==> src/rtl/sha256_msg_sequencer.sv <==
// sha256_msg_sequencer: pads a framed byte stream into 64-byte SHA-256 blocks and forwards the digest.
// Define SHA_SEQ_BLKCNT_EN to add the blk_count output (blocks issued for the current/last message).
module sha256_msg_sequencer #(
  parameter int LEN_W     = 32,
  parameter int DIG_BYTES = 32
) (
  input  logic       clk,
  input  logic       reset_n,
  input  logic [7:0] in_data,
  input  logic       in_valid,
  input  logic       in_last,
  output logic       in_ready,
  output logic [7:0] core_data,
  output logic       core_valid,
  input  logic       core_ready,
  output logic       core_first,
  output logic       core_final,
  input  logic [7:0] core_hash,
  input  logic       core_hash_valid,
  output logic [7:0] hash_out,
  output logic       hash_valid,
  output logic       done,
  output logic       busy,
  output logic       len_ovf
`ifdef SHA_SEQ_BLKCNT_EN
  ,
  output logic [15:0] blk_count
`endif
);
  localparam int HW = $clog2(DIG_BYTES) + 1;
  typedef enum logic [2:0] {IDLE, MSG, PAD80, PADZ, PADLEN, WAITH} state_t;
  state_t state_q, state_d;
  logic [5:0] idx_q, idx_d;
  logic [LEN_W-1:0] len_q, len_d;
  logic len_ovf_q, len_ovf_d;
  logic [HW-1:0] hcnt_q, hcnt_d;
  logic [7:0] hash_out_q, hash_out_d;
  logic hash_valid_q, hash_valid_d, done_q, done_d;
  logic [63:0] bit_len;
  logic msg_ph, xfer, acc, beat, start;
  assign bit_len = 64'(len_q) << 3;
  always_comb begin
    msg_ph = state_q == IDLE || state_q == MSG;
    in_ready = msg_ph && core_ready;
    core_valid = msg_ph ? in_valid :
                 (state_q == PAD80 || state_q == PADLEN) ? 1'b1 :
                 (state_q == PADZ) ? idx_q != 6'd56 : 1'b0;
    // Length bytes go out MSB first at block indices 56..63.
    core_data = state_q == PAD80 ? 8'h80 :
                state_q == PADZ ? 8'h00 :
                state_q == PADLEN ? bit_len[{3'd7 - idx_q[2:0], 3'b000} +: 8] : in_data;
    core_first = state_q == IDLE && in_valid;
    core_final = state_q == PADLEN && idx_q == 6'd63;
    xfer = core_valid && core_ready;
    acc = in_valid && in_ready;
    start = acc && state_q == IDLE;
    beat = state_q == WAITH && core_hash_valid;
    idx_d = xfer ? idx_q + 6'd1 : idx_q;
    len_d = start ? LEN_W'(1) : acc ? len_q + LEN_W'(1) : len_q;
    len_ovf_d = start ? 1'b0 : len_ovf_q || (acc && len_q == '1);
    hcnt_d = state_q != WAITH ? '0 : beat ? hcnt_q + HW'(1) : hcnt_q;
    hash_out_d = beat ? core_hash : hash_out_q;
    hash_valid_d = beat;
    done_d = beat && hcnt_q == HW'(DIG_BYTES - 1);
    state_d = state_q;
    unique case (state_q)
      IDLE:    state_d = acc ? (in_last ? PAD80 : MSG) : IDLE;
      MSG:     state_d = acc && in_last ? PAD80 : MSG;
      PAD80:   state_d = xfer ? PADZ : PAD80;
      PADZ:    state_d = idx_q == 6'd56 ? PADLEN : PADZ;
      PADLEN:  state_d = xfer && idx_q == 6'd63 ? WAITH : PADLEN;
      WAITH:   state_d = done_d ? IDLE : WAITH;
      default: state_d = IDLE;
    endcase
  end
  always_ff @(posedge clk) begin
    if (!reset_n) begin
      state_q <= IDLE;
      idx_q <= '0;
      len_q <= '0;
      len_ovf_q <= 1'b0;
      hcnt_q <= '0;
      hash_out_q <= '0;
      hash_valid_q <= 1'b0;
      done_q <= 1'b0;
    end else begin
      state_q <= state_d;
      idx_q <= idx_d;
      len_q <= len_d;
      len_ovf_q <= len_ovf_d;
      hcnt_q <= hcnt_d;
      hash_out_q <= hash_out_d;
      hash_valid_q <= hash_valid_d;
      done_q <= done_d;
    end
  end
  assign hash_out = hash_out_q;
  assign hash_valid = hash_valid_q;
  assign done = done_q;
  assign busy = state_q != IDLE;
  assign len_ovf = len_ovf_q;
`ifdef SHA_SEQ_BLKCNT_EN
  logic [15:0] blk_q, blk_d;
  always_comb begin
    blk_d = start ? 16'd0 : (xfer && idx_q == 6'd63 && blk_q != 16'hFFFF) ? blk_q + 16'd1 : blk_q;
  end
  always_ff @(posedge clk) begin
    if (!reset_n) blk_q <= '0;
    else blk_q <= blk_d;
  end
  assign blk_count = blk_q;
`endif
endmodule

==> config.mk <==
export PLATFORM = asap7
export DESIGN_NAME = sha256_msg_sequencer
export DESIGN_NICKNAME = d
export VERILOG_FILES = /design/src/rtl/sha256_msg_sequencer.sv
export SDC_FILE = /design/constraint.sdc
export NUM_CORES = 1
export LEC_CHECK = 0
export BUFFER_PORTS_ARGS = -buffer_cell BUFx2_ASAP7_75t_R
export CAP_MARGIN = 20
export CELL_PAD_IN_SITES_DETAIL_PLACEMENT = 1
export CELL_PAD_IN_SITES_GLOBAL_PLACEMENT = 1
export CORE_MARGIN = 1
export CORE_UTILIZATION = 41
export CORNER = TC
export DETAILED_ROUTE_END_ITERATION = 12
export GPL_TIMING_DRIVEN = 0
export PLACE_DENSITY_LB_ADDON = 0.1
export SYNTH_ARGS = -nofsm -noshare
export SYNTH_HDL_FRONTEND = slang
export SYNTH_SLANG_ARGS = --single-unit
==> constraint.sdc <==
# times in ps, capacitances in fF
create_clock -name clk -period 290 [get_ports clk]
set_input_delay 58 -clock clk [delete_from_list [all_inputs] [get_ports clk]]
set_output_delay 58 -clock clk [all_outputs]
set_load 1 [all_outputs]
==> asap7_excerpts/config.mk <==
# From asap7/config.mk (excerpt)
# A value set with ?= is a default, which the design's own settings replace.
export DONT_USE_CELLS          = *x1p*_ASAP7* *xp*_ASAP7*
export DONT_USE_CELLS          += SDF* ICG*
export IO_PLACER_H             ?= M4
export IO_PLACER_V             ?= M5
export PLACE_DENSITY ?= 0.60
export MIN_ROUTING_LAYER       ?= M2
export MIN_CLK_ROUTING_LAYER   ?= M4
export MAX_ROUTING_LAYER       ?= M7
==> asap7_excerpts/tech.lef <==
# From asap7/lef/asap7_tech_1x_201209.lef (excerpt)
LAYER M1
  TYPE ROUTING ;
  DIRECTION VERTICAL ;
  PITCH 0.036 ;
  WIDTH 0.018 ;
END M1
LAYER M2
  TYPE ROUTING ;
  DIRECTION HORIZONTAL ;
  WIDTH 0.018 ;
  PITCH 0.045 0.036 ;
END M2
LAYER M3
  TYPE ROUTING ;
  DIRECTION VERTICAL ;
  PITCH 0.036 ;
  WIDTH 0.018 ;
END M3
LAYER M4
  TYPE ROUTING ;
  DIRECTION HORIZONTAL ;
  PITCH 0.048 ;
  WIDTH 0.024 ;
END M4
LAYER M5
  TYPE ROUTING ;
  DIRECTION VERTICAL ;
  PITCH 0.048 ;
  WIDTH 0.024 ;
END M5
LAYER M6
  TYPE ROUTING ;
  DIRECTION HORIZONTAL ;
  PITCH 0.064 ;
  WIDTH 0.032 ;
END M6
LAYER M7
  TYPE ROUTING ;
  DIRECTION VERTICAL ;
  PITCH 0.064 ;
  WIDTH 0.032 ;
  TYPE ROUTING ;
  DIRECTION VERTICAL ;
END M7
# From asap7/lef/asap7sc7p5t_28_R_1x_220121a.lef (excerpt)
SITE asap7sc7p5t
  CLASS CORE ;
  SIZE 0.054 BY 0.270 ;
END asap7sc7p5t
==> asap7_excerpts/setRC.tcl <==
# From asap7/setRC.tcl (excerpt)
# kohm/um and fF/um, for estimates until the routed wires are extracted.
set_layer_rc -layer M2 -resistance 4.62311E-02 -capacitance 1.84542E-01
set_layer_rc -layer M3 -resistance 3.63251E-02 -capacitance 1.53955E-01
set_layer_rc -layer M4 -resistance 2.03083E-02 -capacitance 1.89434E-01
set_layer_rc -layer M5 -resistance 1.93005E-02 -capacitance 1.71593E-01
set_layer_rc -layer M6 -resistance 1.18619E-02 -capacitance 1.76146E-01
set_layer_rc -layer M7 -resistance 1.25311E-02 -capacitance 1.47030E-01
set_wire_rc -signal -resistance 3.23151E-02 -capacitance 1.73323E-01
set_wire_rc -clock -resistance 5.13971E-02 -capacitance 1.44549E-01
==> asap7_excerpts/cells.lib <==
/* An excerpt, not the whole library; the values are those that the flow read. Cells: for some kinds
   of gate, the type with the most total area after synthesis of the first run. Some cells of the
   worst setup path after layout of the first run are included. Delay tables are given for some arcs
   of that path. Of an arc's conditions, only those that set its delay on the path are kept. All
   files have the units and conditions of the first. Everything else is left out. */
/* asap7/lib/NLDM/asap7sc7p5t_AO_RVT_TT_nldm_211120.lib.gz */
library (asap7sc7p5t_AO_RVT_TT_nldm_211120) {
  delay_model : table_lookup;
  capacitive_load_unit (1,ff);
  leakage_power_unit : "1pW";
  time_unit : "1ps";
  voltage_unit : "1V";
  nom_temperature : 25;
  nom_voltage : 0.7;
  operating_conditions (PVT_0P7V_25C) {
    process : 1;
    temperature : 25;
    voltage : 0.7;
  }
  lu_table_template (delay_template_7x7_x1) {
    variable_1 : input_net_transition;
    variable_2 : total_output_net_capacitance;
  }
  cell (AO22x1_ASAP7_75t_R) {
    area : 0.13122;
    pin (Y) {
      direction : output;
      function : "(A1 * A2) + (B1 * B2)";
      timing () {
        related_pin : "B2";
        timing_sense : positive_unate;
        timing_type : combinational;
        when : "(!A1 * A2 * B1)";
        cell_fall (delay_template_7x7_x1) {
          index_1 ("5, 10, 20, 40, 80, 160, 320");
          index_2 ("0.72, 1.44, 2.88, 5.76, 11.52, 23.04, 46.08");
          values ( \
            "24.0309, 27.3242, 32.862, 42.7821, 61.7015, 99.1215, 173.79", \
            "25.3277, 28.6138, 34.2984, 44.1288, 63.1216, 100.602, 175.217", \
            "28.4966, 31.7846, 37.349, 47.2748, 66.2119, 103.636, 178.31", \
            "34.4244, 37.735, 43.3268, 53.2789, 72.2268, 109.7, 184.368", \
            "43.1223, 46.6013, 52.3921, 62.5647, 81.6233, 119.059, 193.71", \
            "55.1387, 58.9317, 64.9464, 75.0281, 94.3645, 132.023, 206.718", \
            "71.4758, 75.7571, 82.2805, 92.8854, 111.966, 149.39, 224.564" \
          );
        }
      }
    }
    pin (A1) {
      direction : input;
      capacitance : 0.373286;
    }
    pin (A2) {
      direction : input;
      capacitance : 0.408576;
    }
    pin (B1) {
      direction : input;
      capacitance : 0.396932;
    }
    pin (B2) {
      direction : input;
      capacitance : 0.423442;
    }
  }
}
/* asap7/lib/NLDM/asap7sc7p5t_INVBUF_RVT_TT_nldm_220122.lib.gz */
library (asap7sc7p5t_INVBUF_RVT_TT_nldm_211120) {
  lu_table_template (delay_template_7x7_x1) {
    variable_1 : input_net_transition;
    variable_2 : total_output_net_capacitance;
  }
  cell (BUFx3_ASAP7_75t_R) {
    area : 0.08748;
    pin (Y) {
      direction : output;
      function : "A";
      timing () {
        related_pin : "A";
        timing_sense : positive_unate;
        timing_type : combinational;
        cell_fall (delay_template_7x7_x1) {
          index_1 ("5, 10, 20, 40, 80, 160, 320");
          index_2 ("1.44, 2.88, 5.76, 11.52, 23.04, 46.08, 92.16");
          values ( \
            "16.6395, 18.8667, 22.6254, 29.2754, 41.9648, 67.0208, 116.975", \
            "18.3329, 20.5664, 24.3236, 30.9962, 43.6936, 68.7655, 118.733", \
            "22.0225, 24.2364, 27.9728, 34.4761, 47.1618, 72.2073, 122.171", \
            "28.2286, 30.5576, 34.4179, 41.1153, 53.6814, 78.6843, 128.637", \
            "36.802, 39.3076, 43.3931, 50.3196, 63.009, 88.0221, 137.98", \
            "48.5232, 51.374, 55.7983, 62.9923, 75.8811, 100.929, 150.946", \
            "64.3952, 67.6884, 72.6856, 80.5673, 93.6845, 118.575, 168.232" \
          );
        }
      }
    }
    pin (A) {
      direction : input;
      capacitance : 0.62959;
    }
  }
}
/* asap7/lib/NLDM/asap7sc7p5t_SEQ_RVT_TT_nldm_220123.lib */
library (asap7sc7p5t_SEQ_RVT_TT_nldm_220123) {
  cell (DFFHQNx1_ASAP7_75t_R) {
    area : 0.2916;
    leakage_power () {
      value : 229.737;
    }
    pin (QN) {
      direction : output;
      function : "IQN";
    }
    pin (CLK) {
      direction : input;
      capacitance : 0.474736;
    }
    pin (D) {
      direction : input;
      capacitance : 0.558822;
    }
    ff (IQN,IQNN) {
      clocked_on : "CLK";
      next_state : "!D";
    }
  }
}
/* asap7/lib/NLDM/asap7sc7p5t_SIMPLE_RVT_TT_nldm_211120.lib.gz */
library (asap7sc7p5t_SIMPLE_RVT_TT_nldm_211120) {
  cell (AND2x2_ASAP7_75t_R) {
    area : 0.08748;
    leakage_power () {
      value : 149.786;
    }
    pin (Y) {
      direction : output;
      function : "(A * B)";
    }
    pin (A) {
      direction : input;
      capacitance : 0.483326;
    }
    pin (B) {
      direction : input;
      capacitance : 0.526322;
    }
  }
  cell (NAND2x1_ASAP7_75t_R) {
    area : 0.08748;
    leakage_power () {
      value : 91.2355;
    }
    pin (Y) {
      direction : output;
      function : "(!A) + (!B)";
    }
    pin (A) {
      direction : input;
      capacitance : 0.990183;
    }
    pin (B) {
      direction : input;
      capacitance : 0.990331;
    }
  }
  cell (OR3x1_ASAP7_75t_R) {
    area : 0.08748;
    leakage_power () {
      value : 98.7865;
    }
    pin (Y) {
      direction : output;
      function : "(A) + (B) + (C)";
    }
    pin (A) {
      direction : input;
      capacitance : 0.591509;
    }
    pin (B) {
      direction : input;
      capacitance : 0.553062;
    }
    pin (C) {
      direction : input;
      capacitance : 0.553348;
    }
  }
}
; Use of the excerpt's cells after synthesis of the first run
[synth_cell_usage]
columns = cell_type, count, area_um2
row1 = DFFHQNx1, 58, 16.913
row2 = AND2x2, 31, 2.712
row3 = NAND2x1, 29, 2.537
row4 = OR3x1, 25, 2.187
row5 = AO22x1, 4, 0.525
row6 = types not in the excerpt (22), 227, 21.928
row7 = all cells, 374, 46.802

; Cell delays on the worst setup path of the routed design of the first run
; With extracted wires. A load is pins plus wire; the timer also models wire resistance, so a delay can differ from the table's value at that load.
[layout_path_start]
path_kind = register -> output
launch_clk_at_ps = 61.0
[layout_arcs]
columns = cell_type, arc, edge_in_out, input_wire_delay_ps, input_slew_ps, load_fF, cell_delay_ps
row1 = DFFHQNx1, CLK->QN, rise->rise, 0.0, 19.6, 1.30, 55.6
row2 = BUFx6f, A->Y, rise->rise, 0.1, 23.3, 7.61, 23.9
row3 = BUFx6f, A->Y, rise->rise, 1.3, 16.7, 5.27, 20.4
row4 = NAND2x1, B->Y, rise->fall, 0.7, 12.7, 0.71, 8.6
row5 = OA211x2, B->Y, fall->fall, 0.1, 12.0, 0.83, 35.8
row6 = AO21x1, B->Y, fall->fall, 0.1, 13.3, 0.96, 23.8
row7 = AO22x1, B2->Y, fall->fall, 0.2, 11.6, 0.60, 25.3
row8 = AND2x2, B->Y, fall->fall, 0.0, 10.5, 0.69, 19.2
row9 = BUFx3, A->Y, fall->fall, 0.0, 8.5, 1.23, 17.5
[layout_capture]
arrival_ps = 293.9
t_required_ps = 232.0
setup_slack_ps = -61.9

==> impl_metrics.json, run 1 <==
{
  "worst_clock_skew_ps": 4.11,
  "async_flop_share": 0,
  "htree_num_levels": 3,
  "grt_pass1_wl_mm": 1.73,
  "timing.slew.headroom": 0.815,
  "drive_above_1_share": 0.482,
  "core_area_sq_um": 112,
  "cts_root_buffer": "BUFx4",
  "die_h_um": 12.7,
  "synth_seq_cells": 58,
  "critPathKind": "flip-flop to output pin",
  "die_x_um": 12.7,
  "drv_cap": 0,
  "port_buffers": 45,
  "max_freq_ghz": 2.84,
  "cts_buffer_depth": 2,
  "yosysSeqAreaShare": 0.361,
  "hp-class": "input pin to flip-flop",
  "slowest_stage": "DFFHQNx1",
  "yosysTopAreaCellShare": 0.361,
  "crit_family": "compound AO/OA/AOI/OAI gates",
  "rows": 39,
  "final_cell_count_no_fill": 549,
  "drt-pass1-iter-count": 4,
  "grt_usage": 0.0838,
  "initialDrtViolationCount": 111,
  "cp_num_buf_inv": 3,
  "viasPerCell": 6.84,
  "yosysWarnings": 1,
  "rsz0062_at_grt": "yes",
  "slew_violations": 0,
  "syn_inst": 374,
  "path_clk_slew_ps": 21,
  "cts_buffers": 9,
  "clock_sinks": 58,
  "rr_worst_depth": 6,
  "synthTopCellsByCount": "58 x DFFHQNx1, 32 x INVx1, 31 x AND2x2",
  "totalWireLength_mm": 1.12,
  "critical_path_depth": 8,
  "synth_flop_cell": "DFFHQNx1",
  "ant_nets": 0,
  "tightest_slew_ps": 59.2,
  "run_status": "complete, but fails checks",
  "synth_area_leader_cell": "DFFHQNx1",
  "crit_path_cell_trace": "BUFx6f > BUFx6f > NAND2x1 > OA211x2 > AO21x1 > AO22x1 > AND2x2 > BUFx3",
  "setup_viol": 20,
  "netlist_area_sq_um": 46.8,
  "syn_nets": 396,
  "diodes": 0,
  "syn_avg_cell_area_sq_um": 0.125,
  "finalInstanceArea_sq_um": 59.3,
  "clk_latency_ps": 62,
  "postLayoutCoreUtil": 0.529,
  "synth_cell_types": 27,
  "synth.area.top_cells": "DFFHQNx1 36%, AND2x2 5.8%, NAND2x1 5.4%",
  "cp_common_cell": "BUFx6f",
  "dpl_worst_slack_ps": -47.2,
  "yosysMostFrequentCell": "DFFHQNx1",
  "p_leak_nw": 63.2,
  "vias": 3757,
  "globalRouteOverflowTotal": 0,
  "drcViolationCount": 0,
  "nets": 489,
  "die_area_sq_um": 161,
  "start_util": 0.418,
  "violations": "negative setup slack",
  "hold_buffers": 0,
  "grt_pass1_vias": 3583,
  "setup_slack_ps": -61.9,
  "tritoncts": "done",
  "min_period_ps": 352,
  "whs_path_depth": 2,
  "fin_crit_sh": 1.21,
  "routabilityCongestion": 0.534,
  "crit_path_max_fanout": 5,
  "critPathArrivalTime_ps": 294,
  "post_drt_wl_per_cell_um": 2.03,
  "grt_max_degree": 11,
  "ios": 46,
  "powerDensity_nw_per_um2": 8050,
  "cpPeakStageDelay_ps": 56,
  "ir_drop_mv": 3.25,
  "place_hpwl_um": 786,
  "cp.required_ps": 232,
  "worstSetupStartpointType": "flip-flop",
  "setup.worst_path.end_class": "output pin",
  "p_total_uw": 477,
  "synthToLayoutAreaGrowth_pct": 26.6,
  "place_inst": 497,
  "place_area_sq_um": 52.4,
  "finalHoldViolations": 0
}
[registers in the layout, summed over array words and instances (netlist names)]
register	flops
len_ovf	1
idx_q	6
len_q	32
hcnt_q	6
done	1
state_q	3
hash_valid	1
hash_out	8
[cells in the final DEF, fill, tap and decap left out, types with 3 or more instances in the layout]
cell type   n
AND2x2     30
AND3x1     23
AO21x1     19
AO22x1      4
AOI21x1     4
BUFx2      46
BUFx3      45
BUFx4       9
BUFx6f     10
DFFHQNx1   58
INVx1      27
INVx2       4
NAND2x1    25
NAND2x2     4
NOR2x1     10
OA211x2    18
OA21x2     11
OAI21x1    16
OR2x2      13
OR3x1      22
OR3x2       3
OR4x1      13
OR5x1      14
XNOR2x2     7
XOR2x2     12
[area by class of cell]
cell class	instances	area (sq um)
flip-flops and latches	58	16.9
fillers	800	52.8
multi-input cells	266	28.0
clock inverters	1	0.0729
repair buffers	84	7.04
inverters	32	1.53
clock buffers	14	1.59
plain buffers	16	1.82
well taps	78	2.27
[through the flow]
step           hold WS [ps]  setup TNS (ps)
3_3_place_gp           53.5            -589
4_1_cts                22.4            -721
6_report               25.6            -690
3_5_place_dp           54.4            -600
2_1_floorplan          52.0           -65.6
5_1_grt                20.6            -881
[worst register-to-register path: cells and delay by family (launching register included)]
kind / cells / stage delay, ps
AO/OA/AOI/OAI: 1 / 14
flip-flops: 1 / 58
AND/OR/NAND/NOR: 4 / 208
buffers and inverters: 1 / 25
[worst paths after layout]
path / from / end / slack [ps]
max: idx_q[1]$_SDFFE_PN0P_ / core_data[6] / -62
min: core_hash_valid / hash_valid$_SDFF_PN0_ / 26
max reg2reg: len_q[4]$_SDFFE_PP0P_ / len_ovf$_SDFF_PP0_ / -27
min reg2reg: len_ovf$_SDFF_PP0_ / len_ovf$_SDFF_PP0_ / 54
[cell families after synthesis]
family	Yosys count	share of synthesized area
AOI/OAI and AO/OA	76	0.178
and+or+nand+nor	171	0.338
buffers and inverters	50	0.0579
DFF	58	0.361
xor gates and xnor gates	19	0.0651
[what timing repair did]
action                                  CTS  global route
cloned                                    1             1
pin swaps                                19            28
setup buffers                            20            18
resized for setup                        43            12
endpoints found under the setup margin   34            35
[where the power goes]
part / internal (mW) / switching, mW / total (mW)
logic: 0.0269 / 0.0261 / 0.0530
registers: 0.238 / 0.00122 / 0.239
clock network: 0.0986 / 0.0864 / 0.185
[per-layer routing]
metal  up-vias  track usage  wire length [um]
M1        1503            -                 -
M2        2045        0.204               495
M3         175        0.156               520
M4          34       0.0189                67
M5           0       0.0322                32
M6           0            0                 0
M7           -            0                 0
Note: power is estimated with default switching activity, not from simulation.
==> run 2: changes to the inputs <==
- CORE_UTILIZATION: 41 -> 45
- clock period: 290 -> 425 ps (I/O delays scaled with it)
==> run 2 against run 1 <==
  * The flow now finishes without violations
  * Combinational power decreased by 42%
  * Final area is 8.4% lower
  * Cell count decreased by 7.1%
  * Clock power shrank 23%
  * Setup slack better by 80 ps
  * Sequential power fell by 32%
  * Global-route usage rose by 0.34 points
  * Critical endpoint is now core_data[7]
  * Largest cell class unchanged
==> impl_metrics.json, run 2 (same netlist as run 1, synthesis figures left out) <==
{
  "run_status": "completed",
  "routabilityCongestion": 0.529,
  "grt_max_degree": 12,
  "clk_latency_ps": 65,
  "drcViolationCount": 0,
  "die_x_um": 12.2,
  "crit_path_cell_trace": "BUFx2 > INVx1 > OR3x1 > AO21x1 > OA211x2 > BUFx2",
  "diodes": 0,
  "largest_register": "len_q",
  "crit_path_max_fanout": 10,
  "tightest_slew_ps": 87.8,
  "viasPerCell": 6.92,
  "critPathArrivalTime_ps": 322,
  "slew_violations": 0,
  "dpl_worst_slack_ps": 78.1,
  "core_area_sq_um": 101,
  "setup.worst_path.end_class": "output pin",
  "grt_pass1_wl_mm": 1.66,
  "globalRouteOverflowTotal": 0,
  "grt_pass1_vias": 3419,
  "place_hpwl_um": 802,
  "layout_commonest_cell": "BUFx2",
  "dr_wl_m3_um": 468,
  "drv_cap": 0,
  "drt-pass1-iter-count": 3,
  "final_cell_mix": "71 x BUFx2, 58 x DFFHQNx1, 32 x INVx1",
  "port_buffers": 45,
  "drive_above_1_share": 0.397,
  "path_clk_slew_ps": 34,
  "setup_viol": 0,
  "worst_clock_skew_ps": 6.08,
  "m2_length_um": 461,
  "die_h_um": 12.2,
  "cp.required_ps": 340,
  "tritoncts": "done",
  "max_freq_ghz": 2.46,
  "m4_wirelength_um": 69,
  "cts_root_buffer": "BUFx2",
  "cts_buffers": 9,
  "cts_buffer_depth": 2,
  "post_drt_wl_per_cell_um": 2.01,
  "fin_crit_sh": 0.957,
  "largest_register_ffs": 32,
  "p_total_uw": 336,
  "rows": 37,
  "p_leak_nw": 51.4,
  "synthToLayoutAreaGrowth_pct": 16.0,
  "grt_usage": 0.0871,
  "nFillCells": 725,
  "timing.slew.headroom": 0.726,
  "hp-class": "input pin to flip-flop",
  "powerDensity_nw_per_um2": 6190,
  "initialDrtViolationCount": 81,
  "ant_nets": 0,
  "die_area_sq_um": 149,
  "cpPeakStageDelay_ps": 60,
  "nets": 453,
  "setup_slack_ps": 18.3,
  "rsz0062_at_grt": "no",
  "postLayoutCoreUtil": 0.536,
  "vias": 3530,
  "hold_buffers": 0,
  "slowest_stage": "DFFHQNx1",
  "tns_ps": 0,
  "start_util": 0.461,
  "worstSetupStartpointType": "flip-flop",
  "htree_num_levels": 3,
  "clock_sinks": 58,
  "critPathKind": "flip-flop to output pin",
  "cp_common_cell": "BUFx2",
  "totalWireLength_mm": 1.03,
  "min_period_ps": 407,
  "ir_drop_mv": 3.02,
  "finalHoldViolations": 0,
  "ios": 46
}
[run 2: repair_timing]
action                     4_1_cts  5_1_grt
setup buffers                    0        1
resized for setup                0        1
setup endpoints to repair        0        6
[run 2: final cells by class]
| cell class | instances | area [sq um] | share of cell area |
|---|---|---|---|
| Multi-Input combinational cell | 266 | 27.2 | 0.500 |
| Sequential cell | 58 | 16.9 | 0.311 |
| Timing Repair Buffer | 46 | 3.37 | 0.0620 |
| Tap cell | 74 | 2.16 | 0.0397 |
| Clock buffer | 12 | 1.65 | 0.0303 |
| Inverter | 32 | 1.40 | 0.0258 |
| Buffer | 18 | 1.33 | 0.0244 |
| Clock inverter | 4 | 0.321 | 0.00591 |
[run 2: final timing paths]
check / from / cells after the start / slack [ps] / endpoint
worst min register to register: len_ovf$_SDFF_PP0_ / 1 / 53 / len_ovf$_SDFF_PP0_
worst max-delay path: state_q[1]$_SDFF_PN0_ / 6 / 18 / core_data[7]
worst max register to register: len_q[5]$_SDFFE_PP0P_ / 5 / 74 / len_ovf$_SDFF_PP0_
worst min-delay path: core_hash_valid / 2 / 43 / hash_valid$_SDFF_PN0_
[run 2: power breakdown]
group | internal (mW) | total (mW) | switching (mW) | leakage, nW
Combinational | 0.0145 | 0.0306 | 0.0161 | 36.2
Clock | 0.0762 | 0.143 | 0.0670 | 2.54
Sequential | 0.162 | 0.162 | 0.000768 | 12.7
[run 2: routing by layer]
metal | global-route usage | share of wire | vias up
M2 | 0.214 | 0.45 | 1888
M7 | 0 | 0 | -
M4 | 0.0278 | 0.067 | 35
M6 | 0 | 0 | 0
M5 | 0.0232 | 0.028 | 0
M1 | - | - | 1432
M3 | 0.162 | 0.46 | 175
[run 2: critical path: cells and delay by family, from the launching register on]
kind	cells	cell delay, ps
and+or+nand+nor	1	48
buffers and inverters	3	85
DFF	1	60
AOI/OAI and AO/OA	2	62
[run 2: through the flow]
| stage | instances | hold slack (ps) | area, sq um |
|---|---|---|---|
| 2_1_floorplan | 374 | 52.0 | 46.8 |
| 6_report | 510 | 43.0 | 54.3 |
| 3_3_place_gp | 493 | 53.8 | 52.2 |
| 4_1_cts | 509 | 42.3 | 54.2 |
| 5_1_grt | 510 | 37.7 | 54.3 |
| 3_5_place_dp | 493 | 54.2 | 52.2 |
==> run 3: changes to the inputs <==
- CORE_UTILIZATION: 45 -> 30
==> run 3 against run 2 <==
  * Clock skew shrank 2.4 ps
  * Setup slack got worse by 0.96 ps
  * Via count up 1.5%
  * Combinational power about the same
  * Critical path type unchanged
==> impl_metrics.json, run 3 (same netlist as run 1, synthesis figures left out) <==
{
  "drcViolationCount": 0,
  "p_total_uw": 328,
  "hp-class": "input pin to flip-flop",
  "final_cell_mix": "62 x BUFx2, 58 x DFFHQNx1, 32 x INVx1",
  "routabilityCongestion": 0.518,
  "max_freq_ghz": 2.45,
  "ir_drop_mv": 1.51,
  "worstSetupStartpointType": "flip-flop",
  "grt_usage": 0.0667,
  "cts_buffer_depth": 2,
  "viasPerCell": 6.84,
  "run_status": "completed",
  "p_leak_nw": 51.0,
  "largest_register": "len_q",
  "diodes": 0,
  "postLayoutCoreUtil": 0.361,
  "die_x_um": 14.5,
  "timing.slew.headroom": 0.713,
  "tritoncts": "done",
  "fin_crit_sh": 0.959,
  "cp.required_ps": 340,
  "critPathKind": "flip-flop to output pin",
  "rr_worst_depth": 5,
  "critPathArrivalTime_ps": 323,
  "cts_setup_buffers": 0,
  "reg2reg_slack_ps": 81,
  "min_period_ps": 408,
  "drt-pass1-iter-count": 3,
  "worst_clock_skew_ps": 3.73,
  "clock_sinks": 58,
  "post_drt_wl_per_cell_um": 2.11,
  "clk_latency_ps": 62,
  "rr_endpoint": "len_ovf$_SDFF_PP0_",
  "nets": 452,
  "rows": 45,
  "drive_above_1_share": 0.394,
  "tightest_slew_ps": 91.9,
  "die_h_um": 14.5,
  "tns_ps": 0,
  "drv_cap": 0,
  "die_area_sq_um": 210,
  "totalWireLength_mm": 1.11,
  "min_to": "hash_valid$_SDFF_PN0_",
  "core_area_sq_um": 151,
  "ios": 46,
  "port_buffers": 45,
  "htree_num_levels": 3,
  "grt_pass1_vias": 3352,
  "power.share.clock": 0.409,
  "setup.worst_path.end_class": "output pin",
  "powerDensity_nw_per_um2": 6010,
  "vias": 3583,
  "path_clk_slew_ps": 20,
  "rsz0062_at_grt": "no",
  "largest_register_ffs": 32,
  "ctsResizeCount": 0,
  "cts_root_buffer": "BUFx4",
  "grt_pass1_wl_mm": 1.76,
  "p_switching_uw": 76.4,
  "initialDrtViolationCount": 91,
  "layout_commonest_cell": "BUFx2",
  "whs_path_depth": 2,
  "finalHoldViolations": 0,
  "cts_buffers": 9,
  "globalRouteOverflowTotal": 0,
  "synthToLayoutAreaGrowth_pct": 16.5,
  "start_util": 0.310,
  "seq_power_share": 0.498,
  "hold_buffers": 0,
  "crit_path_max_fanout": 10,
  "grt_max_degree": 11,
  "swShare": 0.233,
  "power.internal_uw": 251,
  "hp-start": "core_hash_valid",
  "slew_violations": 0,
  "timing.rr.start": "len_q[5]$_SDFFE_PP0P_",
  "p_comb_frac": 0.093,
  "ant_nets": 0,
  "place_hpwl_um": 850,
  "setup_viol": 0
}
-- run 3: cell count changes in the layout (fill, tap and decap cells not counted), sizes merged --
cell,delta
INV,-4
BUF,+2
-- run 3: layout make-up --
type                    count  area, sq um
clock buffers              15         1.79
flip-flops and latches     58         16.9
inverters                  32         1.40
plain buffers              18         1.33
multi-input cells         266         27.2
fillers                   937         96.4
well taps                  90         2.62
repair buffers             45         3.28
-- run 3: how the worst max path moves through the flow --
| stage | startpoint | end | slack [ps] | depth (start not counted) |
|---|---|---|---|---|
| after global routing | idx_q[1]$_SDFFE_PN0P_ | core_data[3] | 3 | 8 |
| after CTS | state_q[1]$_SDFF_PN0_ | core_data[7] | 13 | 6 |
| after global placement | in_valid | len_q[18]$_SDFFE_PP0P_ | 79 | 7 |
| final | idx_q[1]$_SDFFE_PN0P_ | core_data[4] | 17 | 8 |
| after detailed placement | core_ready | len_q[18]$_SDFFE_PP0P_ | 78 | 7 |
| after floorplan | len_q[5]$_SDFFE_PP0P_ | len_ovf$_SDFF_PP0_ | 109 | 5 |
-- run 3: metal layers --
metal  wire (um)  up-vias  track usage
M1             -     1429            -
M2           520     1978        0.166
M3           494      142        0.119
M4            57       34       0.0172
M5            36        0       0.0246
M6             0        0            0
M7             0        -            0
-- run 3: per-stage QoR --
step                      instances  area, sq um  hold slack [ps]  setup slack, ps
final                           524         54.5             49.1             17.4
after CTS                       524         54.5             47.6             13.5
after detailed placement        509         52.7             54.6             77.5
after global placement          509         52.7             53.7             78.6
after floorplan                 374         46.8             52.0              109
after global routing            524         54.5             46.1             2.59
-- run 3: power by group through the flow --
stage | Sequential, mW | Clock, mW | Combinational (mW)
floorplan | 0.170 | 0 | 0.0202
global placement | 0.170 | 0 | 0.0306
detailed placement | 0.170 | 0 | 0.0307
CTS | 0.163 | 0.137 | 0.0307
global route | 0.163 | 0.143 | 0.0323
finish | 0.163 | 0.134 | 0.0303
-- run 3: worst max-delay path: stages (launching register included) --
cell	delay, ps
DFFHQNx1	52
BUFx2	30
BUFx2	39
NAND2x1	13
OA211x2	37
AO21x1	25
AO22x1	26
AND2x2	19
BUFx2	19
